[src/rtl/mem_wb_stage.sv]
// MEM/WB pipeline register with load extension and write-back select.
// Drives the register-file write port one cycle after MEM.
module mem_wb_stage #(
  parameter logic [31:0] PC_RESET = 32'h0000_3000,
  parameter int          CNT_W    = 32
) (
  input  logic             clk,
  input  logic             reset,
  input  logic             stall,
  input  logic             flush,
  input  logic             valid_m,
  input  logic [31:0]      pc_m,
  input  logic             we_m,
  input  logic [4:0]       rd_m,
  input  logic [1:0]       wb_sel_m,
  input  logic [2:0]       ld_type_m,
  input  logic [31:0]      alu_m,
  input  logic [31:0]      rdata_m,
  output logic [31:0]      pc_w,
  output logic             we_w,
  output logic [4:0]       rd_w,
  output logic [31:0]      wd_w,
  output logic             valid_w,
  output logic [CNT_W-1:0] retired
);

  logic [7:0]  ld_byte;
  logic [15:0] ld_half;
  logic [31:0] ld_val;
  logic [31:0] wd_next;

  always_comb begin
    ld_byte = rdata_m[7:0];
    unique case (alu_m[1:0])
      2'd0: ld_byte = rdata_m[7:0];
      2'd1: ld_byte = rdata_m[15:8];
      2'd2: ld_byte = rdata_m[23:16];
      2'd3: ld_byte = rdata_m[31:24];
      default: ld_byte = rdata_m[7:0];
    endcase
  end

  // alu_m[0] is ignored for halfwords; no misalignment trap here
  assign ld_half = alu_m[1] ? rdata_m[31:16] : rdata_m[15:0];

  always_comb begin
    ld_val = rdata_m;
    case (ld_type_m)
      3'd1: ld_val = {{16{ld_half[15]}}, ld_half};
      3'd2: ld_val = {16'h0000, ld_half};
      3'd3: ld_val = {{24{ld_byte[7]}}, ld_byte};
      3'd4: ld_val = {24'h000000, ld_byte};
      default: ld_val = rdata_m;
    endcase
  end

  always_comb begin
    wd_next = alu_m;
    case (wb_sel_m)
      2'd1: wd_next = ld_val;
      2'd2: wd_next = pc_m + 32'd8;
      default: wd_next = alu_m;
    endcase
  end

  always_ff @(posedge clk or posedge reset) begin
    if (reset) begin
      pc_w    <= PC_RESET;
      we_w    <= 1'b0;
      rd_w    <= 5'd0;
      wd_w    <= 32'd0;
      valid_w <= 1'b0;
      retired <= '0;
    end else if (flush) begin
      pc_w    <= PC_RESET;
      we_w    <= 1'b0;
      rd_w    <= 5'd0;
      wd_w    <= 32'd0;
      valid_w <= 1'b0;
    end else if (!stall) begin
      pc_w    <= pc_m;
      we_w    <= we_m & valid_m;
      rd_w    <= rd_m;
      wd_w    <= wd_next;
      valid_w <= valid_m;
      if (valid_w)
        retired <= retired + CNT_W'(1);
    end
  end

endmodule

[config.mk]
export PLATFORM = ihp-sg13g2
export DESIGN_NAME = mem_wb_stage
export DESIGN_NICKNAME = d
export VERILOG_FILES = /design/src/rtl/mem_wb_stage.sv
export SDC_FILE = /design/constraint.sdc
export NUM_CORES = 1
export LEC_CHECK = 0
export ABC_AREA = 0
export BUFFER_PORTS_ARGS = -buffer_cell sg13g2_buf_4
export CORE_AREA = 25 25 172 175
export DETAILED_ROUTE_END_ITERATION = 12
export DIE_AREA = 0 0 197 200
export PLACE_DENSITY = 0.84
export SYNTH_ARGS = -nofsm -noshare
export SYNTH_HDL_FRONTEND = slang
export SYNTH_SLANG_ARGS = --single-unit
[constraint.sdc]
create_clock -name clk -period 4.85 [get_ports clk]
set_input_delay 1.455 -clock clk [delete_from_list [all_inputs] [get_ports clk]]
set_output_delay 1.455 -clock clk [all_outputs]
set_load 0.1 [all_outputs]
==> metrics.txt, run 1 <==
# TYPE chip_impl_metric gauge
chip_impl_info{name="cp_cell_sequence",value="buf_4, buf_1, buf_1, buf_1, buf_1, buf_1, buf_1, buf_1, nand2b_1, a21oi_1"} 1
chip_impl_metric{name="dp.final_hpwl",unit="um"} 27300
chip_impl_metric{name="drv_fanout",unit=""} 1
chip_impl_metric{name="grt_overflow",unit=""} 0
chip_impl_metric{name="num_rows",unit=""} 39
chip_impl_metric{name="worst_path_required_time",unit="ns"} 5.02
chip_impl_metric{name="maximum_clock_skew_at_final_layout",unit="ns"} 0.00603
chip_impl_metric{name="postSynthRegisterBits",unit=""} 103
chip_impl_info{name="worst_hold_path_type",value="reg2reg"} 1
chip_impl_metric{name="worst_ir_drop_vdd",unit="uV"} 8770
chip_impl_metric{name="vias_per_cell",unit=""} 6.30
chip_impl_info{name="leading_cell_types_by_total_area_after_synthesis",value="sg13g2_dfrbpq_1 (43%), sg13g2_o21ai_1 (7.5%), sg13g2_a21oi_1 (7.1%)"} 1
chip_impl_info{name="netlist_top_cells_count",value="sg13g2_dfrbpq_1 (103), sg13g2_o21ai_1 (96), sg13g2_nand2_1 (94)"} 1
chip_impl_metric{name="post_cts.repair.setup_buffers",unit=""} 0
chip_impl_metric{name="groute.usage.overall",unit=""} 0.109
chip_impl_metric{name="cts_inserted_buffers",unit=""} 17
chip_impl_metric{name="hold_ws",unit="ns"} 0.282
chip_impl_metric{name="drt_iter0_markers",unit=""} 546
chip_impl_metric{name="final.period_utilization",unit=""} 0.552
chip_impl_metric{name="syn-cell-area",unit="um^2"} 11700
chip_impl_metric{name="tightest_slew",unit="ns"} 0.368
chip_impl_info{name="crit_path_start",value="stall"} 1
chip_impl_metric{name="avgSynthCellArea",unit="um^2"} 14.5
chip_impl_info{name="synth_comb_area_leader",value="simple AND/OR/NAND/NOR gates"} 1
chip_impl_metric{name="design.portCount",unit=""} 215
chip_impl_metric{name="numPortBuffers",unit=""} 214
chip_impl_metric{name="clock_tree.htree_level_count",unit=""} 4
chip_impl_metric{name="metal4RoutedLength",unit="um"} 1510
chip_impl_metric{name="ant_nets_after_route",unit=""} 0
chip_impl_metric{name="yosys_warnings",unit=""} 1
chip_impl_metric{name="dr_wl_metal3",unit="um"} 14300
chip_impl_metric{name="synthXorXnorAreaFrac",unit=""} 0.0758
chip_impl_metric{name="worst_r2r_path_depth",unit=""} 6
chip_impl_metric{name="cts_resized",unit=""} 0
chip_impl_metric{name="finish.net_count",unit=""} 1169
chip_impl_metric{name="finalHoldViolCount",unit=""} 0
chip_impl_metric{name="layout_cell_share_with_drive_strength_beyond_1",unit=""} 0.218
chip_impl_metric{name="combined_area_of_the_multi_input_logic_cells",unit="um^2"} 5840
chip_impl_metric{name="synth_nets",unit=""} 918
chip_impl_metric{name="drt-metal2-wl",unit="um"} 16900
chip_impl_info{name="path_class",value="in2reg"} 1
chip_impl_metric{name="synth_cells",unit=""} 806
chip_impl_info{name="crit_top_cell",value="sg13g2_buf_1"} 1
chip_impl_metric{name="register_area",unit="um^2"} 5050
chip_impl_metric{name="slew_viol_final",unit=""} 0
chip_impl_metric{name="finalWorstPathRequiredPeriod",unit="ns"} 2.68
chip_impl_metric{name="fillCellCount",unit=""} 1036
chip_impl_metric{name="ys_types",unit=""} 30
chip_impl_info{name="tritoncts",value="built"} 1
chip_impl_metric{name="max_freq",unit="MHz"} 373
chip_impl_metric{name="floorplan.die.height",unit="um"} 200
chip_impl_info{name="worst_setup_path_endpoint",value="rd_w[1]"} 1
chip_impl_metric{name="post-route-cell-area",unit="um^2"} 15600
chip_impl_metric{name="postCtsHoldBufs",unit=""} 0
chip_impl_metric{name="rrSetupSlack",unit="ns"} 3.29
chip_impl_metric{name="grt_start_max_net_pins",unit=""} 17
chip_impl_metric{name="drv.max_cap_violation_count",unit=""} 0
chip_impl_metric{name="final.setup.tns",unit="ns"} 0
chip_impl_info{name="worst_path_dominant_cell_family",value="buffers and inverters"} 1
chip_impl_info{name="worst_setup_path_start_kind",value="input pin"} 1
chip_impl_metric{name="critical_path.n_buffers_inverters",unit=""} 8
chip_impl_info{name="outcome",value="finished, violations left"} 1
chip_impl_metric{name="max_stage_delay",unit="ns"} 0.19
chip_impl_info{name="worst_setup_path_end_kind",value="flip-flop"} 1
chip_impl_metric{name="path_depth",unit=""} 10
chip_impl_metric{name="synth_compound_gate_area_share",unit=""} 0.200
chip_impl_info{name="synth_ff_type",value="sg13g2_dfrbpq_1"} 1
chip_impl_metric{name="finalSetupViolations",unit=""} 0
chip_impl_metric{name="drcViolationCount",unit=""} 0
chip_impl_metric{name="clkLatencyLatePin",unit="ns"} 0.29
chip_impl_metric{name="synth.yosys.seq_area_share",unit=""} 0.432
chip_impl_metric{name="syn_to_final_growth",unit="%"} 33.9
chip_impl_metric{name="floorplan.tapcells",unit=""} 0
chip_impl_info{name="yosysMostFrequentCell",value="sg13g2_dfrbpq_1"} 1
chip_impl_metric{name="cp_data_arrival_time",unit="ns"} 2.85
chip_impl_metric{name="gp_routability_congestion",unit=""} 0.566
chip_impl_metric{name="p_per_area",unit="nW/um^2"} 158
chip_impl_metric{name="hold_depth",unit=""} 1
chip_impl_metric{name="cts_max_path_buffers",unit=""} 2
chip_impl_metric{name="antenna_cells",unit=""} 0
chip_impl_metric{name="crit_path_max_fanout",unit=""} 8
chip_impl_metric{name="mux_share_of_post_synthesis_cell_area",unit=""} 0.0157
chip_impl_metric{name="synth_top_area_share",unit=""} 0.432
chip_impl_metric{name="die_width",unit="um"} 197
chip_impl_info{name="clock_root_cell",value="sg13g2_buf_8"} 1
chip_impl_metric{name="slew-limit-headroom",unit=""} 0.853
chip_impl_info{name="worstReg2RegEnd",value="retired[28]"} 1
chip_impl_info{name="timing.critical_path.slowest_stage_cell",value="sg13g2_buf_1"} 1
chip_impl_info{name="synth_area_leader_cell",value="sg13g2_dfrbpq_1"} 1
chip_impl_metric{name="detail_route.first_pass.iterations",unit=""} 5
chip_impl_metric{name="wirelength_per_cell",unit="um"} 30.8
chip_impl_metric{name="routed-via-count",unit=""} 6708
chip_impl_metric{name="wire_length_of_the_first_global_routing_pass",unit="um"} 48300
chip_impl_metric{name="starting_density_of_the_core",unit=""} 0.541
chip_impl_metric{name="core_area",unit="um^2"} 21600
chip_impl_metric{name="antenna_violations_before_repair",unit=""} 0
chip_impl_info{name="rsz0062_at_grt",value="no"} 1
chip_impl_metric{name="clock-sinks",unit=""} 103
chip_impl_metric{name="total_leakage_power",unit="nW"} 488
chip_impl_metric{name="wl",unit="um"} 32800
chip_impl_metric{name="simple_gate_portion_of_the_synthesized_area",unit=""} 0.208
chip_impl_metric{name="postPlaceCellArea",unit="um^2"} 14900
chip_impl_metric{name="clkTransAtPathRegs",unit="ns"} 0.03
chip_impl_info{name="violated_checks",value="fanout limit"} 1
chip_impl_info{name="r2r_start",value="valid_w"} 1
chip_impl_metric{name="grt_pass1_vias",unit=""} 6548
chip_impl_metric{name="die_area",unit="um^2"} 39400
==> state kept, by name, summed over array words and instances (netlist names) <==
| register | cells |
|---|---|
| we_w | 1 |
| rd_w | 5 |
| valid_w | 1 |
| pc_w | 32 |
| wd_w | 32 |
| retired | 32 |
==> how the worst min path moves through the flow <==
stage / startpoint / end
2_1_floorplan: pc_w[12] / pc_w[12]
3_3_place_gp: retired[31] / retired[31]
3_5_place_dp: retired[31] / retired[31]
4_1_cts: retired[31] / retired[31]
5_1_grt: retired[31] / retired[31]
6_report: retired[31] / retired[31]
==> cells in the final DEF, fill, tap and decap left out, types with 8 or more instances in the layout <==
master,count
sg13g2_buf_4,214
sg13g2_dfrbpq_1,103
sg13g2_o21ai_1,96
sg13g2_nand2_1,94
sg13g2_a21oi_1,92
sg13g2_buf_1,83
sg13g2_inv_1,56
sg13g2_xnor2_1,42
sg13g2_nor2_1,39
sg13g2_nand2b_1,35
sg13g2_nand3_1,25
sg13g2_a22oi_1,23
sg13g2_nor2b_1,23
sg13g2_a221oi_1,21
sg13g2_xor2_1,19
sg13g2_nor3_1,17
sg13g2_buf_16,16
sg13g2_nand4_1,15
sg13g2_or2_1,10
sg13g2_mux2_1,8
==> per-layer routing <==
layer | track usage | share of wire | up-vias
Metal1 | - | - | 3356
Metal2 | 0.278 | 0.52 | 3075
Metal3 | 0.166 | 0.44 | 261
Metal4 | 0.00467 | 0.046 | 16
Metal5 | 0 | 0.0035 | -
==> logic make-up (layout without fill, tap and decap cells) <==
family / count (synthesis) / after routing
buf+inv: 112 / 370
mux: 9 / 9
compound gates: 238 / 238
simple gates: 283 / 283
xor+xnor: 61 / 61
flops: 103 / 103
==> per-stage QoR <==
stage / instances / power (mW) / utilization / setup WS (ns)
4_1_cts: 1064 / 2.47 / 0.725 / 2.21
3_3_place_gp: 1038 / 1.71 / 0.688 / 2.00
6_report: 1064 / 2.47 / 0.725 / 2.17
2_1_floorplan: 806 / 1.54 / - / 1.42
5_1_grt: 1064 / 2.53 / 0.725 / 2.00
3_5_place_dp: 1038 / 1.72 / 0.688 / 1.94
==> power by group <==
part | internal [mW] | switching [mW]
registers | 1.21 | 0.0245
logic | 0.155 | 0.322
clock network | 0.499 | 0.257
total | 1.86 | 0.603
==> cell type report <==
class	instances	share of cell area
Clock buffer	17	0.0479
Clock inverter	9	0.00313
Inverter	47	0.0163
Multi-Input combinational cell	591	0.373
Sequential cell	103	0.322
Timing Repair Buffer	297	0.237
No activity file was read; power rests on OpenSTA's default activity.
==> run 2, diff against run 1 <==
- CORE_AREA: 25 25 172 175 -> 25 25 174 177
- DIE_AREA: 0 0 197 200 -> 0 0 199 202
- PLACE_DENSITY: 0.84 -> 0.82
- clock period: 4.85 -> 2.7 ns (I/O delays scaled with it)
==> run 2 against run 1 <==
The flow still finishes with violations (fanout limit). Global-route usage is 0.12 points higher. Via count rose by 1.3%. Non-clock buffer count grew 2. Total power up 80%. Clock skew is 0.00051 ns higher. Clock power increased by 81%. First-iteration DRC count grew 14%. Combinational power grew 81%. Register-to-register slack got worse by 2.1 ns. Critical endpoint is now wd_w[9]. Largest power group unchanged. Highest routed layer unchanged.
==> metrics.txt, run 2 (synthesis gave the netlist of run 1 again) <==
# TYPE chip_impl_metric gauge
chip_impl_metric{name="worst_path_required_time",unit="ns"} 2.87
chip_impl_metric{name="die_width",unit="um"} 199
chip_impl_info{name="violated_checks",value="fanout limit"} 1
chip_impl_info{name="cp_cell_sequence",value="buf_4, buf_1, buf_1, and3_1, nor2_1, o21ai_1, a221oi_1, nor3_1"} 1
chip_impl_metric{name="cts_max_path_buffers",unit=""} 2
chip_impl_info{name="layout.cells.most_common",value="sg13g2_buf_4"} 1
chip_impl_metric{name="clkTransAtPathRegs",unit="ns"} 0.03
chip_impl_metric{name="finalSetupViolations",unit=""} 0
chip_impl_info{name="hold-path-endpoint",value="retired[31]"} 1
chip_impl_metric{name="placement.setup.worst_slack",unit="ns"} 0.513
chip_impl_metric{name="hold_depth",unit=""} 1
chip_impl_info{name="layout.cells.most_common_list",value="sg13g2_buf_4 (214), sg13g2_dfrbpq_1 (103), sg13g2_o21ai_1 (96)"} 1
chip_impl_metric{name="grt_overflow",unit=""} 0
chip_impl_info{name="worst_hold_path_type",value="reg2reg"} 1
chip_impl_metric{name="drv_fanout",unit=""} 1
chip_impl_metric{name="slew-limit-headroom",unit=""} 0.831
chip_impl_info{name="worstReg2RegEnd",value="retired[28]"} 1
chip_impl_metric{name="drt_iter0_markers",unit=""} 621
chip_impl_metric{name="antenna_cells",unit=""} 0
chip_impl_metric{name="vias_per_cell",unit=""} 6.37
chip_impl_info{name="crit_top_cell",value="sg13g2_buf_1"} 1
chip_impl_metric{name="num_rows",unit=""} 39
chip_impl_metric{name="final.setup.worst_slack",unit="ns"} 0.787
chip_impl_metric{name="floorplan.die.height",unit="um"} 202
chip_impl_metric{name="hold_ws",unit="ns"} 0.279
chip_impl_metric{name="worst_r2r_path_depth",unit=""} 6
chip_impl_metric{name="final_util",unit=""} 0.717
chip_impl_metric{name="ant_nets_after_route",unit=""} 0
chip_impl_metric{name="cp_data_arrival_time",unit="ns"} 2.08
chip_impl_info{name="holdCritStartpoint",value="retired[31]"} 1
chip_impl_metric{name="die_area",unit="um^2"} 40200
chip_impl_info{name="r2r_start",value="valid_w"} 1
chip_impl_metric{name="drv.max_cap_violation_count",unit=""} 0
chip_impl_metric{name="total_leakage_power",unit="nW"} 507
chip_impl_metric{name="grt_pass1_vias",unit=""} 6712
chip_impl_metric{name="p_per_area",unit="nW/um^2"} 284
chip_impl_info{name="tritoncts",value="built"} 1
chip_impl_metric{name="syn_to_final_growth",unit="%"} 34.1
chip_impl_info{name="timing.critical_path.slowest_stage_cell",value="sg13g2_nor2_1"} 1
chip_impl_metric{name="critical_path.n_buffers_inverters",unit=""} 3
chip_impl_metric{name="clock-sinks",unit=""} 103
chip_impl_metric{name="slew_viol_final",unit=""} 0
chip_impl_info{name="outcome",value="finished, violations left"} 1
chip_impl_metric{name="pnr_total_power",unit="mW"} 4.44
chip_impl_info{name="worst_setup_path_start_kind",value="input pin"} 1
chip_impl_info{name="rsz0062_at_grt",value="no"} 1
chip_impl_metric{name="maximum_clock_skew_at_final_layout",unit="ns"} 0.00655
chip_impl_metric{name="cts_inserted_buffers",unit=""} 17
chip_impl_metric{name="final.period_utilization",unit=""} 0.709
chip_impl_metric{name="core_area",unit="um^2"} 21900
chip_impl_metric{name="grt_start_max_net_pins",unit=""} 17
chip_impl_metric{name="fillCellCount",unit=""} 1042
chip_impl_metric{name="wl",unit="um"} 33900
chip_impl_info{name="clock_root_cell",value="sg13g2_buf_8"} 1
chip_impl_metric{name="numPortBuffers",unit=""} 214
chip_impl_metric{name="finalWorstPathRequiredPeriod",unit="ns"} 1.91
chip_impl_metric{name="final.setup.tns",unit="ns"} 0
chip_impl_info{name="path_class",value="in2reg"} 1
chip_impl_metric{name="layout_cell_share_with_drive_strength_beyond_1",unit=""} 0.220
chip_impl_metric{name="tightest_slew",unit="ns"} 0.423
chip_impl_info{name="worst_path_dominant_cell_family",value="simple AND/OR/NAND/NOR gates"} 1
chip_impl_metric{name="cts_resized",unit=""} 0
chip_impl_metric{name="max_freq",unit="MHz"} 523
chip_impl_metric{name="worst_ir_drop_vdd",unit="uV"} 7330
chip_impl_info{name="top_regs",value="pc_w (32), retired (32), wd_w (32)"} 1
chip_impl_metric{name="crit_path_max_fanout",unit=""} 8
chip_impl_metric{name="design.portCount",unit=""} 215
chip_impl_metric{name="wire_length_of_the_first_global_routing_pass",unit="um"} 50100
chip_impl_metric{name="dp.final_hpwl",unit="um"} 27700
chip_impl_metric{name="wirelength_per_cell",unit="um"} 31.8
chip_impl_metric{name="groute.usage.overall",unit=""} 0.110
chip_impl_metric{name="finish.net_count",unit=""} 1171
chip_impl_metric{name="drcViolationCount",unit=""} 0
chip_impl_metric{name="gp_routability_congestion",unit=""} 0.586
chip_impl_metric{name="max_stage_delay",unit="ns"} 0.30
chip_impl_metric{name="clock_tree.htree_level_count",unit=""} 4
chip_impl_metric{name="antenna_violations_before_repair",unit=""} 0
chip_impl_metric{name="finalHoldViolCount",unit=""} 0
chip_impl_metric{name="starting_density_of_the_core",unit=""} 0.534
chip_impl_metric{name="detail_route.first_pass.iterations",unit=""} 4
chip_impl_metric{name="post_cts.repair.setup_buffers",unit=""} 0
chip_impl_metric{name="floorplan.tapcells",unit=""} 0
chip_impl_metric{name="routed-via-count",unit=""} 6793
chip_impl_metric{name="clkLatencyLatePin",unit="ns"} 0.29
chip_impl_metric{name="rrSetupSlack",unit="ns"} 1.18
chip_impl_metric{name="postCtsHoldBufs",unit=""} 0
chip_impl_info{name="worst_setup_path_end_kind",value="flip-flop"} 1
-- run 2: changes by cell type in the layout (fill, tap and decap cells not counted) --
cell and delta:
sg13g2_buf_1 +1, sg13g2_buf_2 +1, sg13g2_inv_1 -1, sg13g2_inv_2 +1
-- run 2: area by class of cell --
cell class              instances  area, um^2  area share
multi-input cells             591        5840       0.373
clock buffers                  17         749      0.0478
repair buffers                299        3720       0.238
inverters                      47         258      0.0164
clock inverters                 9        49.0     0.00313
flip-flops and latches        103        5050       0.322
-- run 2: worst max-delay path by stage --
stage	startpoint	endpoint	slack, ns	depth (start not counted)
floorplan	flush	retired[28]	0.56	10
global placement	pc_m[3]	wd_w[19]	0.55	8
detailed placement	pc_m[3]	wd_w[19]	0.51	8
CTS	pc_m[3]	wd_w[19]	0.81	8
global route	ld_type_m[1]	wd_w[30]	0.71	10
finish	ld_type_m[1]	wd_w[9]	0.79	8
-- run 2: power by group --
part	total, mW	switching, mW	internal, mW
logic	0.862	0.583	0.280
clock network	1.37	0.469	0.896
registers	2.22	0.0464	2.17
-- run 2: stage by stage --
step	area, um^2	instances
floorplan	11700	806
global placement	14900	1040
detailed placement	14900	1040
CTS	15700	1066
global route	15700	1066
finish	15700	1066
-- run 2: per-layer routing --
metal,wire (um),share of wire,global-route usage,vias to the layer above
Metal1,-,-,-,3367
Metal2,17800,0.52,0.282,3185
Metal3,14800,0.44,0.168,239
Metal4,1340,0.039,0.000864,2
Metal5,18,0.00053,0,-
==> run 3, diff against run 2 <==
- CORE_AREA: 25 25 174 177 -> 25 25 183 186
- DIE_AREA: 0 0 199 202 -> 0 0 208 211
- PLACE_DENSITY: 0.82 -> 0.77
- clock period: 2.7 -> 1.55 ns (I/O delays scaled with it)
==> run 3 against run 2 <==
The flow still finishes with violations (fanout limit). Worst hold slack improved by 0.010 ns. Largest power group unchanged. Cell count is 9.8% higher. Utilization down 5.4 points. Worst setup slack worse by 0.69 ns. Sequential cell count unchanged. Total power rose by 76%. Critical path type is now reg2reg. Largest cell class unchanged.
==> metrics.txt, run 3 (synthesis gave the netlist of run 1 again) <==
# TYPE chip_impl_metric gauge
chip_impl_info{name="outcome",value="finished, violations left"} 1
chip_impl_info{name="violated_checks",value="fanout limit"} 1
chip_impl_info{name="timing.critical_path.slowest_stage_cell",value="sg13g2_and4_2"} 1
chip_impl_metric{name="combPwrFrac",unit=""} 0.199
chip_impl_metric{name="fillCellCount",unit=""} 1331
chip_impl_metric{name="slew-limit-headroom",unit=""} 0.910
chip_impl_metric{name="die_area",unit="um^2"} 43900
chip_impl_metric{name="wire_length_of_the_first_global_routing_pass",unit="um"} 51900
chip_impl_metric{name="starting_density_of_the_core",unit=""} 0.467
chip_impl_metric{name="final_util",unit=""} 0.663
chip_impl_metric{name="crit_path_max_fanout",unit=""} 7
chip_impl_metric{name="grt_pass1_vias",unit=""} 7202
chip_impl_metric{name="grt_overflow",unit=""} 0
chip_impl_metric{name="p_per_area",unit="nW/um^2"} 474
chip_impl_metric{name="drv_fanout",unit=""} 1
chip_impl_metric{name="floorplan.tapcells",unit=""} 0
chip_impl_info{name="clock_root_cell",value="sg13g2_buf_8"} 1
chip_impl_metric{name="wl",unit="um"} 34800
chip_impl_metric{name="pnr_total_power",unit="mW"} 7.84
chip_impl_metric{name="wirelength_per_cell",unit="um"} 29.8
chip_impl_metric{name="antenna_violations_before_repair",unit=""} 0
chip_impl_metric{name="final.period_utilization",unit=""} 0.940
chip_impl_metric{name="cp_data_arrival_time",unit="ns"} 1.63
chip_impl_metric{name="finalHoldViolCount",unit=""} 0
chip_impl_metric{name="slew_viol_final",unit=""} 0
chip_impl_info{name="path_class",value="reg2reg"} 1
chip_impl_metric{name="vias_per_cell",unit=""} 6.03
chip_impl_metric{name="hold_ws",unit="ns"} 0.290
chip_impl_metric{name="design.portCount",unit=""} 215
chip_impl_info{name="worst_setup_path_start_kind",value="flip-flop"} 1
chip_impl_metric{name="finalSetupViolations",unit=""} 0
chip_impl_metric{name="finalWorstPathRequiredPeriod",unit="ns"} 1.46
chip_impl_metric{name="cts_max_path_buffers",unit=""} 2
chip_impl_info{name="cp_cell_sequence",value="nand4_1, nor4_2, and4_1, and4_2, nand3_1, xnor2_1"} 1
chip_impl_metric{name="finish.net_count",unit=""} 1270
chip_impl_metric{name="critical_path.n_buffers_inverters",unit=""} 0
chip_impl_metric{name="max_stage_delay",unit="ns"} 0.26
chip_impl_metric{name="numPortBuffers",unit=""} 214
chip_impl_metric{name="antenna_cells",unit=""} 0
chip_impl_metric{name="cts_resized",unit=""} 0
chip_impl_info{name="layout.cells.most_common_list",value="sg13g2_buf_4 (217), sg13g2_buf_1 (156), sg13g2_dfrbpq_1 (99)"} 1
chip_impl_metric{name="maximum_clock_skew_at_final_layout",unit="ns"} 0.00538
chip_impl_metric{name="die_width",unit="um"} 208
chip_impl_metric{name="power.share.clock",unit=""} 0.308
chip_impl_metric{name="drcViolationCount",unit=""} 0
chip_impl_metric{name="worst_ir_drop_vdd",unit="uV"} 15800
chip_impl_metric{name="clkTransAtPathRegs",unit="ns"} 0.03
chip_impl_metric{name="routed-via-count",unit=""} 7060
chip_impl_metric{name="post-route-cell-area",unit="um^2"} 16600
chip_impl_metric{name="layout_cell_share_with_drive_strength_beyond_1",unit=""} 0.233
chip_impl_metric{name="postCtsHoldBufs",unit=""} 0
chip_impl_metric{name="clock-sinks",unit=""} 103
chip_impl_info{name="rsz0062_at_grt",value="no"} 1
chip_impl_info{name="tritoncts",value="built"} 1
chip_impl_metric{name="gp_routability_congestion",unit=""} 0.558
chip_impl_metric{name="detail_route.first_pass.iterations",unit=""} 5
chip_impl_metric{name="worst_path_required_time",unit="ns"} 1.72
chip_impl_info{name="worst_path_dominant_cell_family",value="simple AND/OR/NAND/NOR gates"} 1
chip_impl_metric{name="drv.max_cap_violation_count",unit=""} 0
chip_impl_metric{name="dp.final_hpwl",unit="um"} 29700
chip_impl_metric{name="rrSetupSlack",unit="ns"} 0.09
chip_impl_metric{name="grt_start_max_net_pins",unit=""} 17
chip_impl_metric{name="drt_iter0_markers",unit=""} 522
chip_impl_metric{name="total_leakage_power",unit="nW"} 639
chip_impl_info{name="layout.cells.most_common",value="sg13g2_buf_4"} 1
chip_impl_metric{name="internal_power",unit="mW"} 5.92
chip_impl_metric{name="clkLatencyLatePin",unit="ns"} 0.30
chip_impl_metric{name="ant_nets_after_route",unit=""} 0
chip_impl_metric{name="syn_to_final_growth",unit="%"} 41.8
chip_impl_info{name="worst_setup_path_end_kind",value="flip-flop"} 1
chip_impl_metric{name="max_freq",unit="MHz"} 687
chip_impl_metric{name="swShare",unit=""} 0.245
chip_impl_info{name="top_regs",value="pc_w (32), retired (32), wd_w (32)"} 1
chip_impl_metric{name="num_rows",unit=""} 42
chip_impl_metric{name="groute.usage.overall",unit=""} 0.105
chip_impl_info{name="worst_hold_path_type",value="reg2reg"} 1
chip_impl_metric{name="floorplan.die.height",unit="um"} 211
chip_impl_metric{name="final.setup.tns",unit="ns"} 0
chip_impl_metric{name="cts_inserted_buffers",unit=""} 17
chip_impl_metric{name="postPlaceCellArea",unit="um^2"} 15700
chip_impl_metric{name="tightest_slew",unit="ns"} 0.226
chip_impl_metric{name="clock_tree.htree_level_count",unit=""} 4
chip_impl_metric{name="seq_pwr_share",unit=""} 0.493
chip_impl_metric{name="p_sw",unit="mW"} 1.92
chip_impl_metric{name="post_cts.repair.setup_buffers",unit=""} 0
chip_impl_metric{name="core_area",unit="um^2"} 25000
==> run 3: cell count changes in the layout (fill, tap and decap cells not counted), moves of 3 or more <==
cell             delta
sg13g2_dfrbpq_2     +4
sg13g2_buf_4        +3
sg13g2_buf_2       +26
sg13g2_buf_8        +3
sg13g2_dfrbpq_1     -4
sg13g2_buf_1       +72
==> run 3: per-layer routing <==
layer | vias up | routed length (um) | track usage | share of wire
Metal5 | - | 74 | 0 | 0.0021
Metal4 | 7 | 1680 | 0.00782 | 0.048
Metal3 | 270 | 15100 | 0.164 | 0.43
Metal2 | 3218 | 17900 | 0.258 | 0.51
Metal1 | 3565 | - | - | -
==> run 3: worst paths after layout <==
path,from,to,cells after the start
min in group asynchronous,reset,retired[6],2
max in group asynchronous,reset,retired[28],4
hold / removal,retired[19],retired[19],1
setup reg to reg,valid_w,retired[29],6
setup / recovery,valid_w,retired[29],6
hold reg to reg,retired[19],retired[19],1
==> run 3: cell type report <==
cell class / count / area [um^2] / area share
clock inverters: 9 / 49.0 / 0.00296
inverters: 47 / 261 / 0.0158
clock buffers: 22 / 786 / 0.0474
repair buffers: 398 / 4560 / 0.275
flip-flops and latches: 103 / 5050 / 0.305
multi-input cells: 591 / 5850 / 0.353
==> run 3: power by group through the flow <==
stage	clock network [mW]	registers [mW]	logic (mW)
6_report	2.41	3.87	1.56
5_1_grt	2.54	3.88	1.66
4_1_cts	2.44	3.87	1.57
3_5_place_dp	0	3.90	1.56
3_3_place_gp	0	3.89	1.54
2_1_floorplan	0	4.41	0.415
==> run 3: metrics by stage <==
step | cells | worst slack [ns]
floorplan | 806 | -0.213
global placement | 1139 | -0.144
detailed placement | 1139 | -0.182
CTS | 1170 | 0.0690
global route | 1170 | 0.0161
finish | 1170 | 0.0937
